`config.mk`:
```
export PLATFORM = ihp-sg13g2
export DESIGN_NAME = reconf_fir_tdm
export DESIGN_NICKNAME = d
export VERILOG_FILES = /design/src/rtl/fir_tdm_pkg.sv /design/src/rtl/fir_tdm_mac.sv /design/src/rtl/reconf_fir_tdm.sv
export SDC_FILE = /design/constraint.sdc
export NUM_CORES = 2
export LEC_CHECK = 0
export ABC_AREA = 0
export BUFFER_PORTS_ARGS = -buffer_cell sg13g2_buf_4
export CORE_MARGIN = 25
export CORE_UTILIZATION = 60
export CTS_CLUSTER_SIZE = 4
export DETAILED_ROUTE_END_ITERATION = 7
export GPL_TIMING_DRIVEN = 0
export PLACE_DENSITY = 0.76
export SKIP_LAST_GASP = 1
export SLEW_MARGIN = 25
export SYNTH_ARGS = -nofsm -noshare
export SYNTH_HDL_FRONTEND = slang
export SYNTH_SLANG_ARGS = --single-unit
```
`constraint.sdc`:
```
create_clock -name iClk_12M -period 19.4 [get_ports iClk_12M]
set_input_delay 3.88 -clock iClk_12M [delete_from_list [all_inputs] [get_ports iClk_12M]]
set_output_delay 3.88 -clock iClk_12M [all_outputs]
set_load 0.03 [all_outputs]
```
`src/rtl/fir_tdm_pkg.sv`:
```
// Shared types and arithmetic helpers for the time-multiplexed reconfigurable FIR.
package fir_tdm_pkg;

  typedef enum logic [1:0] {
    IDLE   = 2'd0,
    UPDATE = 2'd1,
    MAC    = 2'd2,
    OUT    = 2'd3
  } state_t;

  function automatic int acc_width(input int in_w, input int coef_w, input int max_taps);
    return in_w + coef_w + $clog2(max_taps);
  endfunction

  // Round half-up by adding 2^(sh-1), arithmetic shift, then clamp to a signed out_w range.
  function automatic logic signed [63:0] round_sat(input logic signed [63:0] acc,
                                                   input logic [4:0] sh,
                                                   input int out_w);
    logic signed [63:0] half;
    logic signed [63:0] r;
    logic signed [63:0] hi;
    logic signed [63:0] lo;
    half = (sh == 5'd0) ? 64'sd0 : (64'sd1 <<< (sh - 5'd1));
    r    = (acc + half) >>> sh;
    hi   = (64'sd1 <<< (out_w - 1)) - 64'sd1;
    lo   = -hi - 64'sd1;
    if (r > hi)      r = hi;
    else if (r < lo) r = lo;
    return r;
  endfunction

endpackage

```
`src/rtl/fir_tdm_mac.sv`:
```
// Signed multiply-accumulate with rounding/saturating output stage for the TDM FIR.
module fir_tdm_mac
  import fir_tdm_pkg::*;
#(
  parameter int IN_W   = 3,
  parameter int COEF_W = 16,
  parameter int OUT_W  = 16,
  parameter int ACC_W  = 25
) (
  input  logic                     clk_i,
  input  logic                     rst_i,
  input  logic                     clr_i,
  input  logic                     en_i,
  input  logic signed [COEF_W-1:0] coef_i,
  input  logic signed [IN_W-1:0]   smp_i,
  input  logic [4:0]               shift_i,
  output logic signed [OUT_W-1:0]  y_o
);
  localparam int PW = IN_W + COEF_W;

  logic signed [PW-1:0]    prod;
  logic signed [ACC_W-1:0] acc_q;
  logic signed [ACC_W-1:0] acc_d;

  assign prod = PW'(coef_i) * PW'(smp_i);

  always_comb begin
    acc_d = acc_q;
    if (clr_i)     acc_d = '0;
    else if (en_i) acc_d = acc_q + ACC_W'(prod);
  end

  always_ff @(posedge clk_i or posedge rst_i) begin
    if (rst_i) acc_q <= '0;
    else       acc_q <= acc_d;
  end

  assign y_o = OUT_W'(round_sat(64'(acc_q), shift_i, OUT_W));

endmodule

```
`src/rtl/reconf_fir_tdm.sv`:
```
// Reconfigurable FIR: one shared MAC walks up to MAX_TAPS taps per accepted sample,
// with a runtime-writable coefficient file and circular sample history.
module reconf_fir_tdm
  import fir_tdm_pkg::*;
#(
  parameter int MAX_TAPS = 40,
  parameter int IN_W     = 3,
  parameter int COEF_W   = 16,
  parameter int OUT_W    = 16
) (
  input  logic                     iClk_12M,
  input  logic                     iRst,
  input  logic                     iEnSample,
  input  logic signed [IN_W-1:0]   iFirIn,
  input  logic [6:0]               iNumOfCoeff,
  input  logic [4:0]               iShift,
  input  logic                     iCoeffUpdate,
  input  logic                     iCsn,
  input  logic                     iWrn,
  input  logic [5:0]               iAddr,
  input  logic [COEF_W-1:0]        iWrDt,
  output logic [COEF_W-1:0]        oRdDt,
  output logic signed [OUT_W-1:0]  oFirOut,
  output logic                     oValid,
  output logic                     oBusy,
  output logic                     oOverrun
);
  localparam int                ACC_W = acc_width(IN_W, COEF_W, MAX_TAPS);
  localparam int                PTR_W = $clog2(MAX_TAPS);
  localparam logic [PTR_W-1:0]  LAST  = PTR_W'(MAX_TAPS - 1);
  localparam logic [6:0]        MAX_N = 7'(MAX_TAPS);

  state_t                  state_q, state_d;
  logic [PTR_W-1:0]        wrptr_q, tap_ptr_q;
  logic [6:0]              k_q, n_q, n_in;
  logic signed [IN_W-1:0]  dline_q [MAX_TAPS];
  logic [COEF_W-1:0]       coef_q  [MAX_TAPS];
  logic signed [OUT_W-1:0] fir_q, mac_y;
  logic [COEF_W-1:0]       rd_q;
  logic                    valid_q, ovr_q;
  logic                    accept, dl_wr, mac_clr, mac_en, addr_ok;

  // iEnSample is a single-cycle strobe with no back-pressure: it is taken in IDLE/UPDATE,
  // and a strobe arriving during MAC/OUT is lost and reported on oOverrun one cycle later.
  assign n_in    = (iNumOfCoeff > MAX_N) ? MAX_N : iNumOfCoeff;
  assign addr_ok = ({1'b0, iAddr} < MAX_N);
  assign oBusy   = (state_q == MAC) || (state_q == OUT);

  always_comb begin
    state_d = state_q;
    accept  = 1'b0;
    dl_wr   = 1'b0;
    mac_clr = 1'b0;
    mac_en  = 1'b0;
    case (state_q)
      IDLE: begin
        if (iCoeffUpdate) begin
          state_d = UPDATE;
          dl_wr   = iEnSample;
        end else if (iEnSample) begin
          accept  = 1'b1;
          dl_wr   = 1'b1;
          mac_clr = 1'b1;
          state_d = (n_in == 7'd0) ? OUT : MAC;
        end
      end
      UPDATE: begin
        dl_wr = iEnSample;
        if (!iCoeffUpdate) state_d = IDLE;
      end
      MAC: begin
        mac_en = 1'b1;
        if (k_q == n_q - 7'd1) state_d = OUT;
      end
      OUT:     state_d = IDLE;
      default: state_d = IDLE;
    endcase
  end

  always_ff @(posedge iClk_12M or posedge iRst) begin
    if (iRst) begin
      state_q   <= IDLE;
      wrptr_q   <= '0;
      tap_ptr_q <= '0;
      k_q       <= '0;
      n_q       <= '0;
      fir_q     <= '0;
      valid_q   <= 1'b0;
      ovr_q     <= 1'b0;
    end else begin
      state_q <= state_d;
      valid_q <= (state_q == OUT);
      ovr_q   <= iEnSample && oBusy;
      if (dl_wr) wrptr_q <= (wrptr_q == LAST) ? '0 : wrptr_q + 1'b1;
      if (accept) begin
        n_q       <= n_in;
        k_q       <= '0;
        tap_ptr_q <= wrptr_q;
      end else if (mac_en) begin
        k_q       <= k_q + 7'd1;
        tap_ptr_q <= (tap_ptr_q == '0) ? LAST : tap_ptr_q - 1'b1;
      end
      if (state_q == OUT) fir_q <= mac_y;
    end
  end

  always_ff @(posedge iClk_12M or posedge iRst) begin
    if (iRst) begin
      for (int i = 0; i < MAX_TAPS; i++) dline_q[i] <= '0;
    end else if (dl_wr) begin
      dline_q[wrptr_q] <= iFirIn;
    end
  end

  // Coefficients are writable only while parked in UPDATE so a running sum never sees a mix.
  always_ff @(posedge iClk_12M or posedge iRst) begin
    if (iRst) begin
      for (int i = 0; i < MAX_TAPS; i++) coef_q[i] <= '0;
      rd_q <= '0;
    end else begin
      if (state_q == UPDATE && !iCsn && !iWrn && addr_ok) coef_q[iAddr[PTR_W-1:0]] <= iWrDt;
      if (!iCsn && iWrn) rd_q <= addr_ok ? coef_q[iAddr[PTR_W-1:0]] : '0;
    end
  end

  fir_tdm_mac #(
    .IN_W  (IN_W),
    .COEF_W(COEF_W),
    .OUT_W (OUT_W),
    .ACC_W (ACC_W)
  ) u_mac (
    .clk_i  (iClk_12M),
    .rst_i  (iRst),
    .clr_i  (mac_clr),
    .en_i   (mac_en),
    .coef_i (coef_q[k_q[PTR_W-1:0]]),
    .smp_i  (dline_q[tap_ptr_q]),
    .shift_i(iShift),
    .y_o    (mac_y)
  );

  assign oRdDt    = rd_q;
  assign oFirOut  = fir_q;
  assign oValid   = valid_q;
  assign oOverrun = ovr_q;

endmodule

```
`ihp-sg13g2_excerpts/config.mk`:
```
# From ihp-sg13g2/config.mk (excerpt)
# A value set with ?= is a default, which the design's own settings replace.
export DONT_USE_CELLS += \
sg13g2_lgcp_1 \
sg13g2_sighold \
sg13g2_slgcp_1 \
sg13g2_dfrbp_2
export CORE_MARGIN ?= 17.5
export PLACE_DENSITY ?= 0.65
export MIN_ROUTING_LAYER    ?= Metal2
export MAX_ROUTING_LAYER    ?= Metal5
```
`ihp-sg13g2_excerpts/tech.lef`:
```
# From ihp-sg13g2/lef/sg13g2_tech.lef (excerpt)
LAYER Metal1
  TYPE ROUTING ;
  DIRECTION HORIZONTAL ;
  PITCH 0.42 ;
  WIDTH 0.16 ;
END Metal1
LAYER Metal2
  TYPE ROUTING ;
  DIRECTION VERTICAL ;
  PITCH 0.48 ;
  WIDTH 0.20 ;
END Metal2
LAYER Metal3
  TYPE ROUTING ;
  DIRECTION HORIZONTAL ;
  PITCH 0.42 ;
  WIDTH 0.20 ;
END Metal3
LAYER Metal4
  TYPE ROUTING ;
  DIRECTION VERTICAL ;
  PITCH 0.48 ;
  WIDTH 0.20 ;
END Metal4
LAYER Metal5
  TYPE ROUTING ;
  DIRECTION HORIZONTAL ;
  PITCH 0.42 ;
  WIDTH 0.20 ;
END Metal5
# From ihp-sg13g2/lef/sg13g2_stdcell.lef (excerpt)
SITE CoreSite
  CLASS CORE ;
  SIZE 0.48 BY 3.78 ;
END CoreSite
```
`ihp-sg13g2_excerpts/setRC.tcl`:
```
# From ihp-sg13g2/setRC.tcl (excerpt)
# Resistance in kohm and capacitance in pF, per um of wire. Final timing uses extracted values instead.
set_layer_rc -layer Metal2 -resistance 2.53519E-03 -capacitance 1.69121E-04
set_layer_rc -layer Metal3 -resistance 1.54329E-03 -capacitance 1.82832E-04
set_layer_rc -layer Metal4 -resistance 6.31424E-04 -capacitance 1.66454E-04
set_layer_rc -layer Metal5 -resistance 6.84051E-04 -capacitance 8.57431E-05
set_wire_rc -signal -resistance 2.07259E-03 -capacitance 1.73072E-04
set_wire_rc -clock -resistance 2.48603E-03 -capacitance 1.44812E-04
```
`ihp-sg13g2_excerpts/cells.lib`:
```
/* Parts of the Liberty data used for synthesis and timing (excerpt, values as in the source). It
   holds, for a selection of cell families, the type with the most total area after synthesis. Some
   cells of the worst setup path after synthesis are included. Delay tables are given for some arcs
   of that path, cut to the rows and columns near its slews and loads. The other tables are samples,
   cut to their first index points. Other cells, attributes and tables are omitted. */
/* ihp-sg13g2/lib/sg13g2_stdcell_typ_1p20V_25C.lib */
library (sg13g2_stdcell_typ_1p20V_25C) {
  delay_model : table_lookup;
  capacitive_load_unit (1,pf);
  leakage_power_unit : "1pW";
  time_unit : "1ns";
  voltage_unit : "1V";
  nom_temperature : 25;
  nom_voltage : 1.2;
  operating_conditions (sg13g2_stdcell_typ_1p20V_25C) {
    process : 1;
    temperature : 25;
    voltage : 1.2;
  }
  lu_table_template (TIMING_DELAY_7x7ds1) {
    variable_1 : input_net_transition;
    variable_2 : total_output_net_capacitance;
  }
  power_lut_template (passive_POWER_7x1ds1) {
    variable_1 : input_transition_time;
  }
  cell (sg13g2_a21oi_1) {
    area : 9.072;
    pin (Y) {
      direction : "output";
      function : "!((A1*A2)+B1)";
      timing () {
        related_pin : "A2";
        timing_sense : negative_unate;
        timing_type : combinational;
        cell_fall (TIMING_DELAY_7x7ds1) {
          index_1 ("0.0186, 0.0966");
          index_2 ("0.001, 0.0234, 0.039");
          values ( \
            "0.0437264, 0.138243, 0.202253", \
            "0.0725252, 0.175583, 0.240124" \
          );
        }
      }
    }
    pin (A1) {
      direction : "input";
      capacitance : 0.00301392;
      rise_capacitance : 0.00298592;
      fall_capacitance : 0.00304192;
    }
    pin (A2) {
      direction : "input";
      capacitance : 0.00304949;
      rise_capacitance : 0.00309582;
      fall_capacitance : 0.00300316;
    }
    pin (B1) {
      direction : "input";
      capacitance : 0.00287829;
      rise_capacitance : 0.0029488;
      fall_capacitance : 0.00280779;
    }
  }
  cell (sg13g2_a22oi_1) {
    area : 10.8486;
    cell_leakage_power : 138.865;
    pin (Y) {
      direction : "output";
      function : "!((A1*A2)+(B1*B2))";
    }
    pin (A1) {
      direction : "input";
      capacitance : 0.00310361;
      rise_capacitance : 0.00308057;
      fall_capacitance : 0.00312665;
    }
    pin (A2) {
      direction : "input";
      capacitance : 0.00309569;
      rise_capacitance : 0.00314706;
      fall_capacitance : 0.00304433;
    }
    pin (B1) {
      direction : "input";
      capacitance : 0.00303787;
      rise_capacitance : 0.00317505;
      fall_capacitance : 0.0029007;
    }
    pin (B2) {
      direction : "input";
      capacitance : 0.00301539;
      rise_capacitance : 0.00307879;
      fall_capacitance : 0.002952;
    }
  }
  cell (sg13g2_and2_1) {
    area : 9.072;
    pin (X) {
      direction : "output";
      function : "(A*B)";
      timing () {
        related_pin : "A";
        timing_sense : positive_unate;
        timing_type : combinational;
        cell_rise (TIMING_DELAY_7x7ds1) {
          index_1 ("0.0186, 0.0966");
          index_2 ("0.001, 0.0234");
          values ( \
            "0.0662975, 0.135082", \
            "0.0984872, 0.168245" \
          );
        }
      }
    }
    pin (A) {
      direction : "input";
      capacitance : 0.00254256;
      rise_capacitance : 0.00254437;
      fall_capacitance : 0.00254074;
    }
    pin (B) {
      direction : "input";
      capacitance : 0.00253612;
      rise_capacitance : 0.0025895;
      fall_capacitance : 0.00248274;
    }
  }
  cell (sg13g2_buf_1) {
    area : 7.2576;
    cell_leakage_power : 110.317;
    pin (X) {
      direction : "output";
      function : "A";
    }
    pin (A) {
      direction : "input";
      capacitance : 0.00226339;
      rise_capacitance : 0.00229273;
      fall_capacitance : 0.00223405;
    }
  }
  cell (sg13g2_buf_4) {
    area : 14.5152;
    pin (X) {
      direction : "output";
      function : "A";
      timing () {
        related_pin : "A";
        timing_sense : positive_unate;
        timing_type : combinational;
        cell_fall (TIMING_DELAY_7x7ds1) {
          index_1 ("0.0186, 0.0966");
          index_2 ("0.001, 0.0936");
          values ( \
            "0.0624446, 0.126646", \
            "0.0998451, 0.165055" \
          );
        }
      }
    }
    pin (A) {
      direction : "input";
      capacitance : 0.00370215;
      rise_capacitance : 0.0038592;
      fall_capacitance : 0.00354511;
    }
  }
  cell (sg13g2_dfrbpq_1) {
    area : 48.9888;
    cell_leakage_power : 510.516;
    pin (Q) {
      direction : "output";
      function : "IQ";
    }
    pin (CLK) {
      direction : "input";
      capacitance : 0.00276968;
      rise_capacitance : 0.00296935;
      fall_capacitance : 0.00253673;
      internal_power () {
        rise_power (passive_POWER_7x1ds1) {
          index_1 ("0.0186, 0.0966");
          values ( \
            "0.0110468, 0.0106605" \
          );
        }
      }
    }
    pin (D) {
      direction : "input";
      capacitance : 0.00141962;
      rise_capacitance : 0.00140953;
      fall_capacitance : 0.00142972;
    }
    pin (RESET_B) {
      direction : "input";
      capacitance : 0.00508666;
      rise_capacitance : 0.00509659;
      fall_capacitance : 0.00507838;
    }
    ff (IQ,IQN) {
      clear : "RESET_B'";
      clocked_on : "CLK";
      next_state : "D";
    }
  }
  cell (sg13g2_mux2_1) {
    area : 18.144;
    cell_leakage_power : 246.339;
    pin (X) {
      direction : "output";
      function : "(!S*A0)+(S*A1)";
      timing () {
        related_pin : "A0";
        timing_sense : positive_unate;
        timing_type : combinational;
        cell_rise (TIMING_DELAY_7x7ds1) {
          index_1 ("0.0966, 0.174");
          index_2 ("0.001, 0.0234");
          values ( \
            "0.112718, 0.182556", \
            "0.136505, 0.207222" \
          );
        }
      }
    }
    pin (A0) {
      direction : "input";
      capacitance : 0.00278055;
      rise_capacitance : 0.00282301;
      fall_capacitance : 0.00273808;
    }
    pin (A1) {
      direction : "input";
      capacitance : 0.00288461;
      rise_capacitance : 0.0029269;
      fall_capacitance : 0.00284232;
    }
    pin (S) {
      direction : "input";
      capacitance : 0.00505031;
      rise_capacitance : 0.00509659;
      fall_capacitance : 0.00500403;
    }
  }
  cell (sg13g2_nand3b_1) {
    area : 12.7008;
    pin (Y) {
      direction : "output";
      function : "!(!A_N*B*C)";
      timing () {
        related_pin : "B";
        timing_sense : negative_unate;
        timing_type : combinational;
        cell_fall (TIMING_DELAY_7x7ds1) {
          index_1 ("0.0966, 0.174");
          index_2 ("0.001, 0.0234");
          values ( \
            "0.0810279, 0.225939", \
            "0.0980159, 0.25704" \
          );
        }
      }
    }
    pin (A_N) {
      direction : "input";
      capacitance : 0.00222256;
      rise_capacitance : 0.00225252;
      fall_capacitance : 0.00219259;
    }
    pin (B) {
      direction : "input";
      capacitance : 0.00297309;
      rise_capacitance : 0.00307879;
      fall_capacitance : 0.00286738;
    }
    pin (C) {
      direction : "input";
      capacitance : 0.00298984;
      rise_capacitance : 0.00311115;
      fall_capacitance : 0.00286853;
    }
  }
  cell (sg13g2_nor2_1) {
    area : 7.2576;
    pin (Y) {
      direction : "output";
      function : "!(A+B)";
      timing () {
        related_pin : "A";
        timing_sense : negative_unate;
        timing_type : combinational;
        cell_rise (TIMING_DELAY_7x7ds1) {
          index_1 ("0.0186, 0.0966, 0.174");
          index_2 ("0.001, 0.0234, 0.039");
          values ( \
            "0.0419479, 0.172917, 0.262696", \
            "0.0656106, 0.20404, 0.294121", \
            "0.078468, 0.231196, 0.322426" \
          );
        }
      }
    }
    pin (A) {
      direction : "input";
      capacitance : 0.00304068;
      rise_capacitance : 0.00301218;
      fall_capacitance : 0.00306918;
    }
    pin (B) {
      direction : "input";
      capacitance : 0.00291906;
      rise_capacitance : 0.00299277;
      fall_capacitance : 0.00284534;
    }
  }
  cell (sg13g2_o21ai_1) {
    area : 9.072;
    cell_leakage_power : 126.64;
    pin (Y) {
      direction : "output";
      function : "!((A1+A2)*B1)";
      timing () {
        related_pin : "A2";
        timing_sense : negative_unate;
        timing_type : combinational;
        cell_fall (TIMING_DELAY_7x7ds1) {
          index_1 ("0.0966, 0.174, 0.3294");
          index_2 ("0.001, 0.0234, 0.039");
          values ( \
            "0.0625656, 0.168741, 0.233757", \
            "0.0752713, 0.197652, 0.26575", \
            "0.0903018, 0.244209, 0.320506" \
          );
        }
      }
    }
    pin (A1) {
      direction : "input";
      capacitance : 0.00337155;
      rise_capacitance : 0.00346418;
      fall_capacitance : 0.00327892;
    }
    pin (A2) {
      direction : "input";
      capacitance : 0.0033406;
      rise_capacitance : 0.00352754;
      fall_capacitance : 0.00315366;
    }
    pin (B1) {
      direction : "input";
      capacitance : 0.00320963;
      rise_capacitance : 0.00329962;
      fall_capacitance : 0.00311964;
    }
  }
}
```
== Yosys cells after proc, flatten, opt, wreduce, memory -nomap -nowiden ==
Index checks and enable logic that the tools add are counted.
Storage, ports and cells
  register bits after elaboration: 847
  output and inout bits: 35
  logic and storage cells: 178
Operators by class
  add/sub/neg operators: 7
  multipliers: 1
  magnitude comparators: 10
  equal/unequal tests: 8
  shifts and indexed selects: 2
  muxes and demuxes: 40
  bitwise logic cells: 4
  reduce and logical (&&, ||, !) cells: 16
Operators by type and width (number)
  bitwise mux 640 bit: 1
  binary-select mux 16 bit (select 6 bit): 2
  two-way mux 16 bit: 8
  bitwise mux 120 bit: 1
  demux 16 bit (select 6 bit): 1
  adder 25 x 64 -> 64 bit: 1
  greater-than comparator 64 x 16 -> 1 bit (second input constant): 1
  less-than comparator 64 x 16 -> 1 bit (second input constant): 1
  two-way mux 64 bit: 1
  <<< shifter 2 x 5 -> 64 bit (first input constant): 1
  >>> shifter 64 x 5 -> 64 bit: 1
  two-way mux 25 bit: 2
  >= comparator 7 bit (second input constant): 4
  inverter 6 -> 7 bit: 4
  adder 25 x 19 -> 25 bit: 1
  two-way mux 6 bit: 4
  two-way mux 7 bit: 3
  multiplier 16 x 3 -> 19 bit: 1
  binary-select mux 3 bit (select 6 bit): 1
  demux 3 bit (select 6 bit): 1
  less-than comparator 7 x 1 -> 1 bit (second input constant): 2
  two-way mux 3 bit: 3
  two-way mux 2 bit: 4
  one-hot mux 2 bit (4 select lines): 1
  25 further kinds: 38

== Longest topological paths before layout ==
  depth in word-level cells: 8
  gate-level depth with buffers: 31
  gate-level depth less buffers: 20

== Hierarchy ==
A second synthesis with hierarchy kept.
Unflattened totals
  cells, all modules: 4723
  area, all modules: 95763.9 µm²
By module, submodules not included
  reconf_fir_tdm: instances 1, cells each 3372, area each 81159.1 µm², sequential area each 40219.8 µm²
  fir_tdm_mac: instances 1, cells each 1351, area each 14604.8 µm², sequential area each 1224.7 µm²

== Least setup slack after synthesis ==
Ideal clock, no wire load.
  kind: input-to-reg
  start point: in iShift[1]
  end point: reg fir_q[10], in the netlist oFirOut[10]
  library setup time: 124 ps
  arrival time: 6573 ps
  setup slack: 12704 ps
  cell stages on the path: 28
  cells stage by stage: buf_2 buf_4 nor2_1 buf_2 and3_1 a22oi_1 o21ai_1 nand3_1 buf_4 a221oi_1 o21ai_1 buf_1 and3_1 buf_2 o21ai_1 buf_1 a221oi_1 nor4_1 mux2_1 a22oi_1 a221oi_1 nand3b_1 o21ai_1 buf_2 and2_1 buf_1 a21oi_1 a21oi_1
Between the ends
  word-level cells in the longest chain between the ends: 8
  elaborated cells between the ends (all ways): 10
  classes of those cells: 2 x add/sub; 2 x order compare; 2 x shift; 3 x mux; 1 x reduce/logical
Ends and longest elaborated chain
  start, declared: RTL line reconf_fir_tdm.sv:16  | input logic [4:0] iShift,
  subtractor 5 x 1 -> 5 bit: RTL line fir_tdm_pkg.sv:23  | half = (sh == 5'd0) ? 64'sd0 : (64'sd1 <<< (sh - 5'd1));
  <<< shifter 2 x 5 -> 64 bit: RTL line fir_tdm_pkg.sv:23
  two-way mux 64 bit: RTL line fir_tdm_pkg.sv:23
  adder 25 x 64 -> 64 bit: RTL line fir_tdm_pkg.sv:24  | r = (acc + half) >>> sh;
  >>> shifter 64 x 5 -> 64 bit *: RTL line fir_tdm_pkg.sv:24
  less-than comparator 64 x 16 -> 1 bit: RTL line fir_tdm_pkg.sv:28  | else if (r < lo) r = lo;
  two-way mux 16 bit: RTL line fir_tdm_pkg.sv:28
  two-way mux 16 bit *: RTL line fir_tdm_pkg.sv:27  | if (r > hi) r = hi;
  end signal, assigned: RTL line reconf_fir_tdm.sv:103  | if (state_q == OUT) fir_q <= mac_y;
  end, declared: RTL line reconf_fir_tdm.sv:38  | logic signed [OUT_W-1:0] fir_q, mac_y;
Mark *: on every way between the ends. The rest lies on a longest branch, timed or not.
A chain may end at the register's enable or synchronous reset.

== Worst setup path in the final report ==
  start point: reg k_q[1]
  end point: reg u_mac.acc_q[20]
Between the ends
  word-level cells in the longest chain between the ends: 8
Ends and longest elaborated chain
  start, declared: RTL line reconf_fir_tdm.sv:35  | logic [6:0] k_q, n_q, n_in;
  start signal, assigned: RTL line reconf_fir_tdm.sv:100  | k_q <= k_q + 7'd1;
  inverter 6 -> 7 bit (implied by the code): RTL line reconf_fir_tdm.sv:136  | .coef_i (coef_q[k_q[PTR_W-1:0]]),
  binary-select mux 16 bit (select 6 bit): RTL line reconf_fir_tdm.sv:136
  two-way mux 16 bit (implied by the code) (2 in a row): RTL line reconf_fir_tdm.sv:136
  multiplier 16 x 3 -> 19 bit: RTL line fir_tdm_mac.sv:25  | assign prod = PW'(coef_i) * PW'(smp_i);
  adder 25 x 19 -> 25 bit: RTL line fir_tdm_mac.sv:30  | else if (en_i) acc_d = acc_q + ACC_W'(prod);
  two-way mux 25 bit: RTL line fir_tdm_mac.sv:30
  two-way mux 25 bit: RTL line fir_tdm_mac.sv:29  | if (clr_i) acc_d = '0;
  end signal, assigned: RTL line fir_tdm_mac.sv:34  | if (rst_i) acc_q <= '0;
  end signal, assigned: RTL line fir_tdm_mac.sv:35  | else acc_q <= acc_d;
  end, declared: RTL line fir_tdm_mac.sv:22  | logic signed [ACC_W-1:0] acc_q;
No other way between the ends. The select of a mux whose other input is x is not followed.

== The excerpt's cells in the synthesized netlist ==
Cells by type
  dfrbpq_1: number 846, area of all instances 41444.5 µm²
  mux2_1: number 891, area of all instances 16166.3 µm²
  a22oi_1: number 404, area of all instances 4382.8 µm²
  buf_1: number 407, area of all instances 2953.8 µm²
  o21ai_1: number 212, area of all instances 1923.3 µm²
  nor2_1: number 202, area of all instances 1466.0 µm²
  a21oi_1: number 146, area of all instances 1324.5 µm²
  buf_4: number 42, area of all instances 609.6 µm²
  and2_1: number 48, area of all instances 435.5 µm²
  nand3b_1: number 14, area of all instances 177.8 µm²
  other types (31): number 1286, area of all instances 18764.5 µm²
  all cells: number 4498, area of all instances 89648.7 µm²

== Slew, load and delay along the worst setup path after synthesis ==
Ideal clock, no wire load.
Start of the path
  kind: input-to-reg
  arrival at the input port: 3.8800 ns
Arcs
  buf_2: pins A->X, edge in and out fall->fall, input transition 0.0000 ns, fanout 3, load 0.0092 pF, arc delay 0.0633 ns
  buf_4: pins A->X, edge in and out fall->fall, input transition 0.0270 ns, fanout 10, load 0.0314 pF, arc delay 0.0876 ns
  nor2_1: pins A->Y, edge in and out fall->rise, input transition 0.0387 ns, fanout 1, load 0.0027 pF, arc delay 0.0579 ns
  buf_2: pins A->X, edge in and out rise->rise, input transition 0.0448 ns, fanout 7, load 0.0209 pF, arc delay 0.0992 ns
  and3_1: pins C->X, edge in and out rise->rise, input transition 0.0544 ns, fanout 1, load 0.0032 pF, arc delay 0.1236 ns
  a22oi_1: pins B1->Y, edge in and out rise->fall, input transition 0.0346 ns, fanout 1, load 0.0033 pF, arc delay 0.0543 ns
  o21ai_1: pins A1->Y, edge in and out fall->rise, input transition 0.0565 ns, fanout 3, load 0.0093 pF, arc delay 0.1397 ns
  nand3_1: pins C->Y, edge in and out rise->fall, input transition 0.1303 ns, fanout 1, load 0.0036 pF, arc delay 0.1068 ns
  buf_4: pins A->X, edge in and out fall->fall, input transition 0.0637 ns, fanout 6, load 0.0199 pF, arc delay 0.0973 ns
  a221oi_1: pins A1->Y, edge in and out fall->rise, input transition 0.0315 ns, fanout 2, load 0.0065 pF, arc delay 0.1610 ns
  o21ai_1: pins A2->Y, edge in and out rise->fall, input transition 0.1518 ns, fanout 1, load 0.0022 pF, arc delay 0.0781 ns
  buf_1: pins A->X, edge in and out fall->fall, input transition 0.0432 ns, fanout 4, load 0.0111 pF, arc delay 0.0880 ns
  (+4 left out)
  a221oi_1: pins B1->Y, edge in and out rise->fall, input transition 0.0586 ns, fanout 1, load 0.0030 pF, arc delay 0.0709 ns
  nor4_1: pins A->Y, edge in and out fall->rise, input transition 0.0734 ns, fanout 2, load 0.0060 pF, arc delay 0.1930 ns
  mux2_1: pins A0->X, edge in and out rise->rise, input transition 0.1630 ns, fanout 3, load 0.0087 pF, arc delay 0.1574 ns
  a22oi_1: pins B2->Y, edge in and out rise->fall, input transition 0.0536 ns, fanout 2, load 0.0054 pF, arc delay 0.0660 ns
  a221oi_1: pins A2->Y, edge in and out fall->rise, input transition 0.0639 ns, fanout 1, load 0.0031 pF, arc delay 0.1548 ns
  nand3b_1: pins B->Y, edge in and out rise->fall, input transition 0.1100 ns, fanout 1, load 0.0033 pF, arc delay 0.0990 ns
  o21ai_1: pins A1->Y, edge in and out fall->rise, input transition 0.0642 ns, fanout 1, load 0.0027 pF, arc delay 0.0953 ns
  buf_2: pins A->X, edge in and out rise->rise, input transition 0.0672 ns, fanout 4, load 0.0124 pF, arc delay 0.0970 ns
  and2_1: pins A->X, edge in and out rise->rise, input transition 0.0389 ns, fanout 1, load 0.0023 pF, arc delay 0.0786 ns
  buf_1: pins A->X, edge in and out rise->rise, input transition 0.0246 ns, fanout 3, load 0.0091 pF, arc delay 0.0759 ns
  a21oi_1: pins A2->Y, edge in and out rise->fall, input transition 0.0470 ns, fanout 1, load 0.0028 pF, arc delay 0.0621 ns
  a21oi_1: pins B1->Y, edge in and out fall->rise, input transition 0.0402 ns, fanout 1, load 0.0014 pF, arc delay 0.0543 ns
End of the path
  arrival time: 6.5726 ns
  required time: 19.2761 ns
  setup slack: 12.7036 ns

==> impl_metrics.yaml <==
status:
  status: "complete, but fails checks"
  violations: "fanout limit"
critical_path:
  largest_fanout_on_the_critical_path: 8
  timing.critical_path.buf_inv: 21
  worst_ep_required_time_ps: 19700
  most_numerous_cell_on_the_critical_path: "sg13g2_buf_1"
  timing.critical_path.slowest_cell_delay_ps: 400
  critical-path-slowest-cell: "sg13g2_buf_1"
  setup.worst_path.class: "flop to flop"
  cpLargestDelayFamily: "buffers and inverters"
  timing.critical_path.to_type: "flop"
  cp_data_arrival_time_ps: 7940
  critPathLaunchType: "flop"
floorplanning:
  die-height_um: 436.6
  count_of_standard_cell_rows: 101
  die_area_um2: 190600
  die_w_um: 436.6
  floorplan.tapcells: 0
  fp.coreArea_um2: 147300
  initial_utilization_pct: 60.86
  design.portCount: 78
cts:
  path_clk_slew_ps: 20
  clkLatencyLatePin_ps: 430
  htree_depth: 5
  cts.root.buffer_cell: "sg13g2_buf_16"
  post_cts.resized_instances: 0
  cts_made_buffers: 261
  clock_sinks: 846
  ctsLongestPathBuffers: 4
  clock_tree_from_tritoncts: "done"
  post_cts.repair.setup_buffers: 0
  holdBufCountCts: 0
grt:
  grt_use_total_pct: 17.92
  antenna_found_initial: 1
  gr-total-overflow: 0
  grt_max_degree: 17
  grt_first_pass_wirelength_um: 378300
  first_global_vias: 42336
yosys:
  synth.yosys.warnings: 1
  synth.ff_latch_count: 846
  syn_nets: 4541
  syn_avg_cell_area_um2: 19.93
  synth_seq_area_share_pct: 46.23
  synth_cells: 4498
  post_synth_most_frequent_cells: "891 x sg13g2_mux2_1, 846 x sg13g2_dfrbpq_1, 407 x sg13g2_buf_1, 404 x sg13g2_a22oi_1, 226 x sg13g2_nand2_1"
  synth.top_cells.by_area: "sg13g2_dfrbpq_1 46%, sg13g2_mux2_1 18%, sg13g2_mux4_1 7.8%, sg13g2_a22oi_1 4.9%, sg13g2_buf_1 3.3%"
  ys.flop_type: "sg13g2_dfrbpq_1"
  yosysMostFrequentCell: "sg13g2_mux2_1"
  synthDistinctLibCells: 41
  portion_of_synthesized_cell_area_occupied_by_the_leading_cell_type_pct: 46.23
  mappedNetlistArea_um2: 89660
  synthDominantAreaCellType: "sg13g2_dfrbpq_1"
routing:
  drc: 0
  ant_nets: 0
  wl_um: 272500
  route.vias.total: 44272
  drt_first_pass_iters: 7
  routed_wire_length_per_instance_um: 51.25
  first_iter_violations: 5004
  vias_per_cell: 8.325
sta:
  worst_slew_margin_pct: 65.82
  fanout_violations: 2
  setup_viol_count_final: 0
  max_freq_mhz: 131.0
  tightestPinTransition_ps: 857.0
  timing.final.crit_period_ps: 7632
  timing.clock.skew_ps: 21.45
  postLayoutSetupSlackWorst_ps: 11770
  final_hold_viol_count: 0
  final.period_utilization_pct: 39.34
  unrepaired_setup_endpoints_after_global_routing: "false"
  finalMaxSlewViolations: 0
layout:
  fin_util_pct: 72.19
  fillerInstances: 5805
  final_nets: 5347
  layout.cell_area.non_filler_um2: 106400
  area.growth.synth_to_final_pct: 18.62
  drive_above_1_share_pct: 9.332
power_and_ir_drop:
  power_switching_share_pct: 24.40
  report.power.total_mw: 7.510
  worst_ir_drop_vdd_uv: 4276
  combPwrFrac_pct: 26.0
  pwr_density_cell_nw_per_um2: 70.61
  power.sequential.fraction_pct: 36.7
  clk_pwr_share_pct: 37.3
  netSwitchingPower_mw: 1.832
  p_int_mw: 5.674
  power.leakage_nw: 3520
placement:
  final_weighted_congestion_in_routability_driven_placement: 0.5725
  dp_hpwl_um: 204500
  dpl_worst_slack_ps: 11630
  post_dp_cell_area_um2: 93950
  buffer_ports.inserted: 48
min_path:
  hold_path.class: "flop to flop"
run:
  max_cap_viols: 0
[path summary, 6_finish.rpt]
| check | from | to | slack (ps) | cells past startpoint |
|---|---|---|---|---|
| setup / recovery | k_q[1] | u_mac.acc_q[20] | 11770 | 35 |
| min in group asynchronous | iRst | dline_q[45] | 4130 | 4 |
| max in group asynchronous | iRst | coef_q[453] | 13960 | 8 |
| setup reg to reg | k_q[1] | u_mac.acc_q[20] | 11770 | 35 |
| hold reg to reg | oFirOut[15] | oFirOut[15] | 290 | 2 |
| hold / removal | oFirOut[15] | oFirOut[15] | 290 | 2 |
[layout make-up]
class | count | area, µm² | area share (%)
inverter | 81 | 448.2 | 0.4214
antenna | 3 | 16.33 | 0.01535
sequential | 846 | 41440 | 38.97
buffer | 556 | 5434 | 5.109
multi-input combinational | 3015 | 42340 | 39.81
clock buffer | 273 | 12380 | 11.64
clock inverter | 1 | 7.258 | 0.006824
timing repair buffer | 543 | 4289 | 4.033
[sequential cells by signal (all words and copies together) (netlist names)]
register / cells
oOverrun: 1
coef_q: 640
k_q: 7
u_mac.acc_q: 25
oFirOut: 16
oRdDt: 16
dline_q: 120
state_q: 2
oValid: 1
tap_ptr_q: 6
wrptr_q: 6
n_q: 6
[metrics by stage]
| step | hold WS [ps] | setup TNS (ps) | cells |
|---|---|---|---|
| after detailed placement | 279.4 | 0 | 5041 |
| final | 285.4 | 0 | 5318 |
| after global placement | 275.5 | -3281970 | 4546 |
| after CTS | 286.2 | 0 | 5315 |
| after floorplan | 293.9 | 0 | 4498 |
| after global routing | 297.6 | 0 | 5318 |
[cells in the final DEF (no fill, tap or decap), drive strengths merged]
master,netlist,final
nor2,206,206
nor4,21,21
nor2b,32,32
a21o,28,28
nand2,228,228
mux4,184,184
inv,81,82
a22oi,404,404
a221oi,43,43
or4,4,4
buf,556,1372
nand2b,80,80
nand4,116,116
or2,49,49
nand3b,14,14
and4,7,7
nand3,79,79
or3,10,10
xnor2,110,110
xor2,23,23
dfrbpq,846,846
nor3,58,58
antennanp,0,3
and2,49,49
o21ai,212,212
mux2,891,891
and3,15,15
a21oi,152,152
[per-layer routing]
layer / GRT usage (%) / routed length (µm)
Metal5: 0.4729 / 3759
Metal2: 39.56 / 113500
Metal3: 28.38 / 118100
Metal4: 4.701 / 37130
[cells by family after synthesis]
kind of cell / after synthesis / synth area share, %
multiplexers: 1075 / 25.85
AND/OR/NAND/NOR: 968 / 9.500
flip-flops: 846 / 46.23
AO/OA/AOI/OAI: 839 / 9.702
buffers and inverters: 637 / 6.561
XOR/XNOR: 133 / 2.153
[power by group through the flow]
stage          Clock, mW  Sequential (mW)  Combinational (mW)
6_report            2.80             2.76                1.95
3_5_place_dp           0             2.77                1.88
5_1_grt             2.85             2.77                2.03
4_1_cts             2.77             2.75                1.90
3_3_place_gp           0             2.92                1.76
2_1_floorplan          0             2.87                1.37
[tightest hold or removal path: stages (launching register included)]
cell and delay (ps):
sg13g2_dfrbpq_1 170, sg13g2_nand2_1 40, sg13g2_o21ai_1 40
No activity file was read; power rests on OpenSTA's default activity.
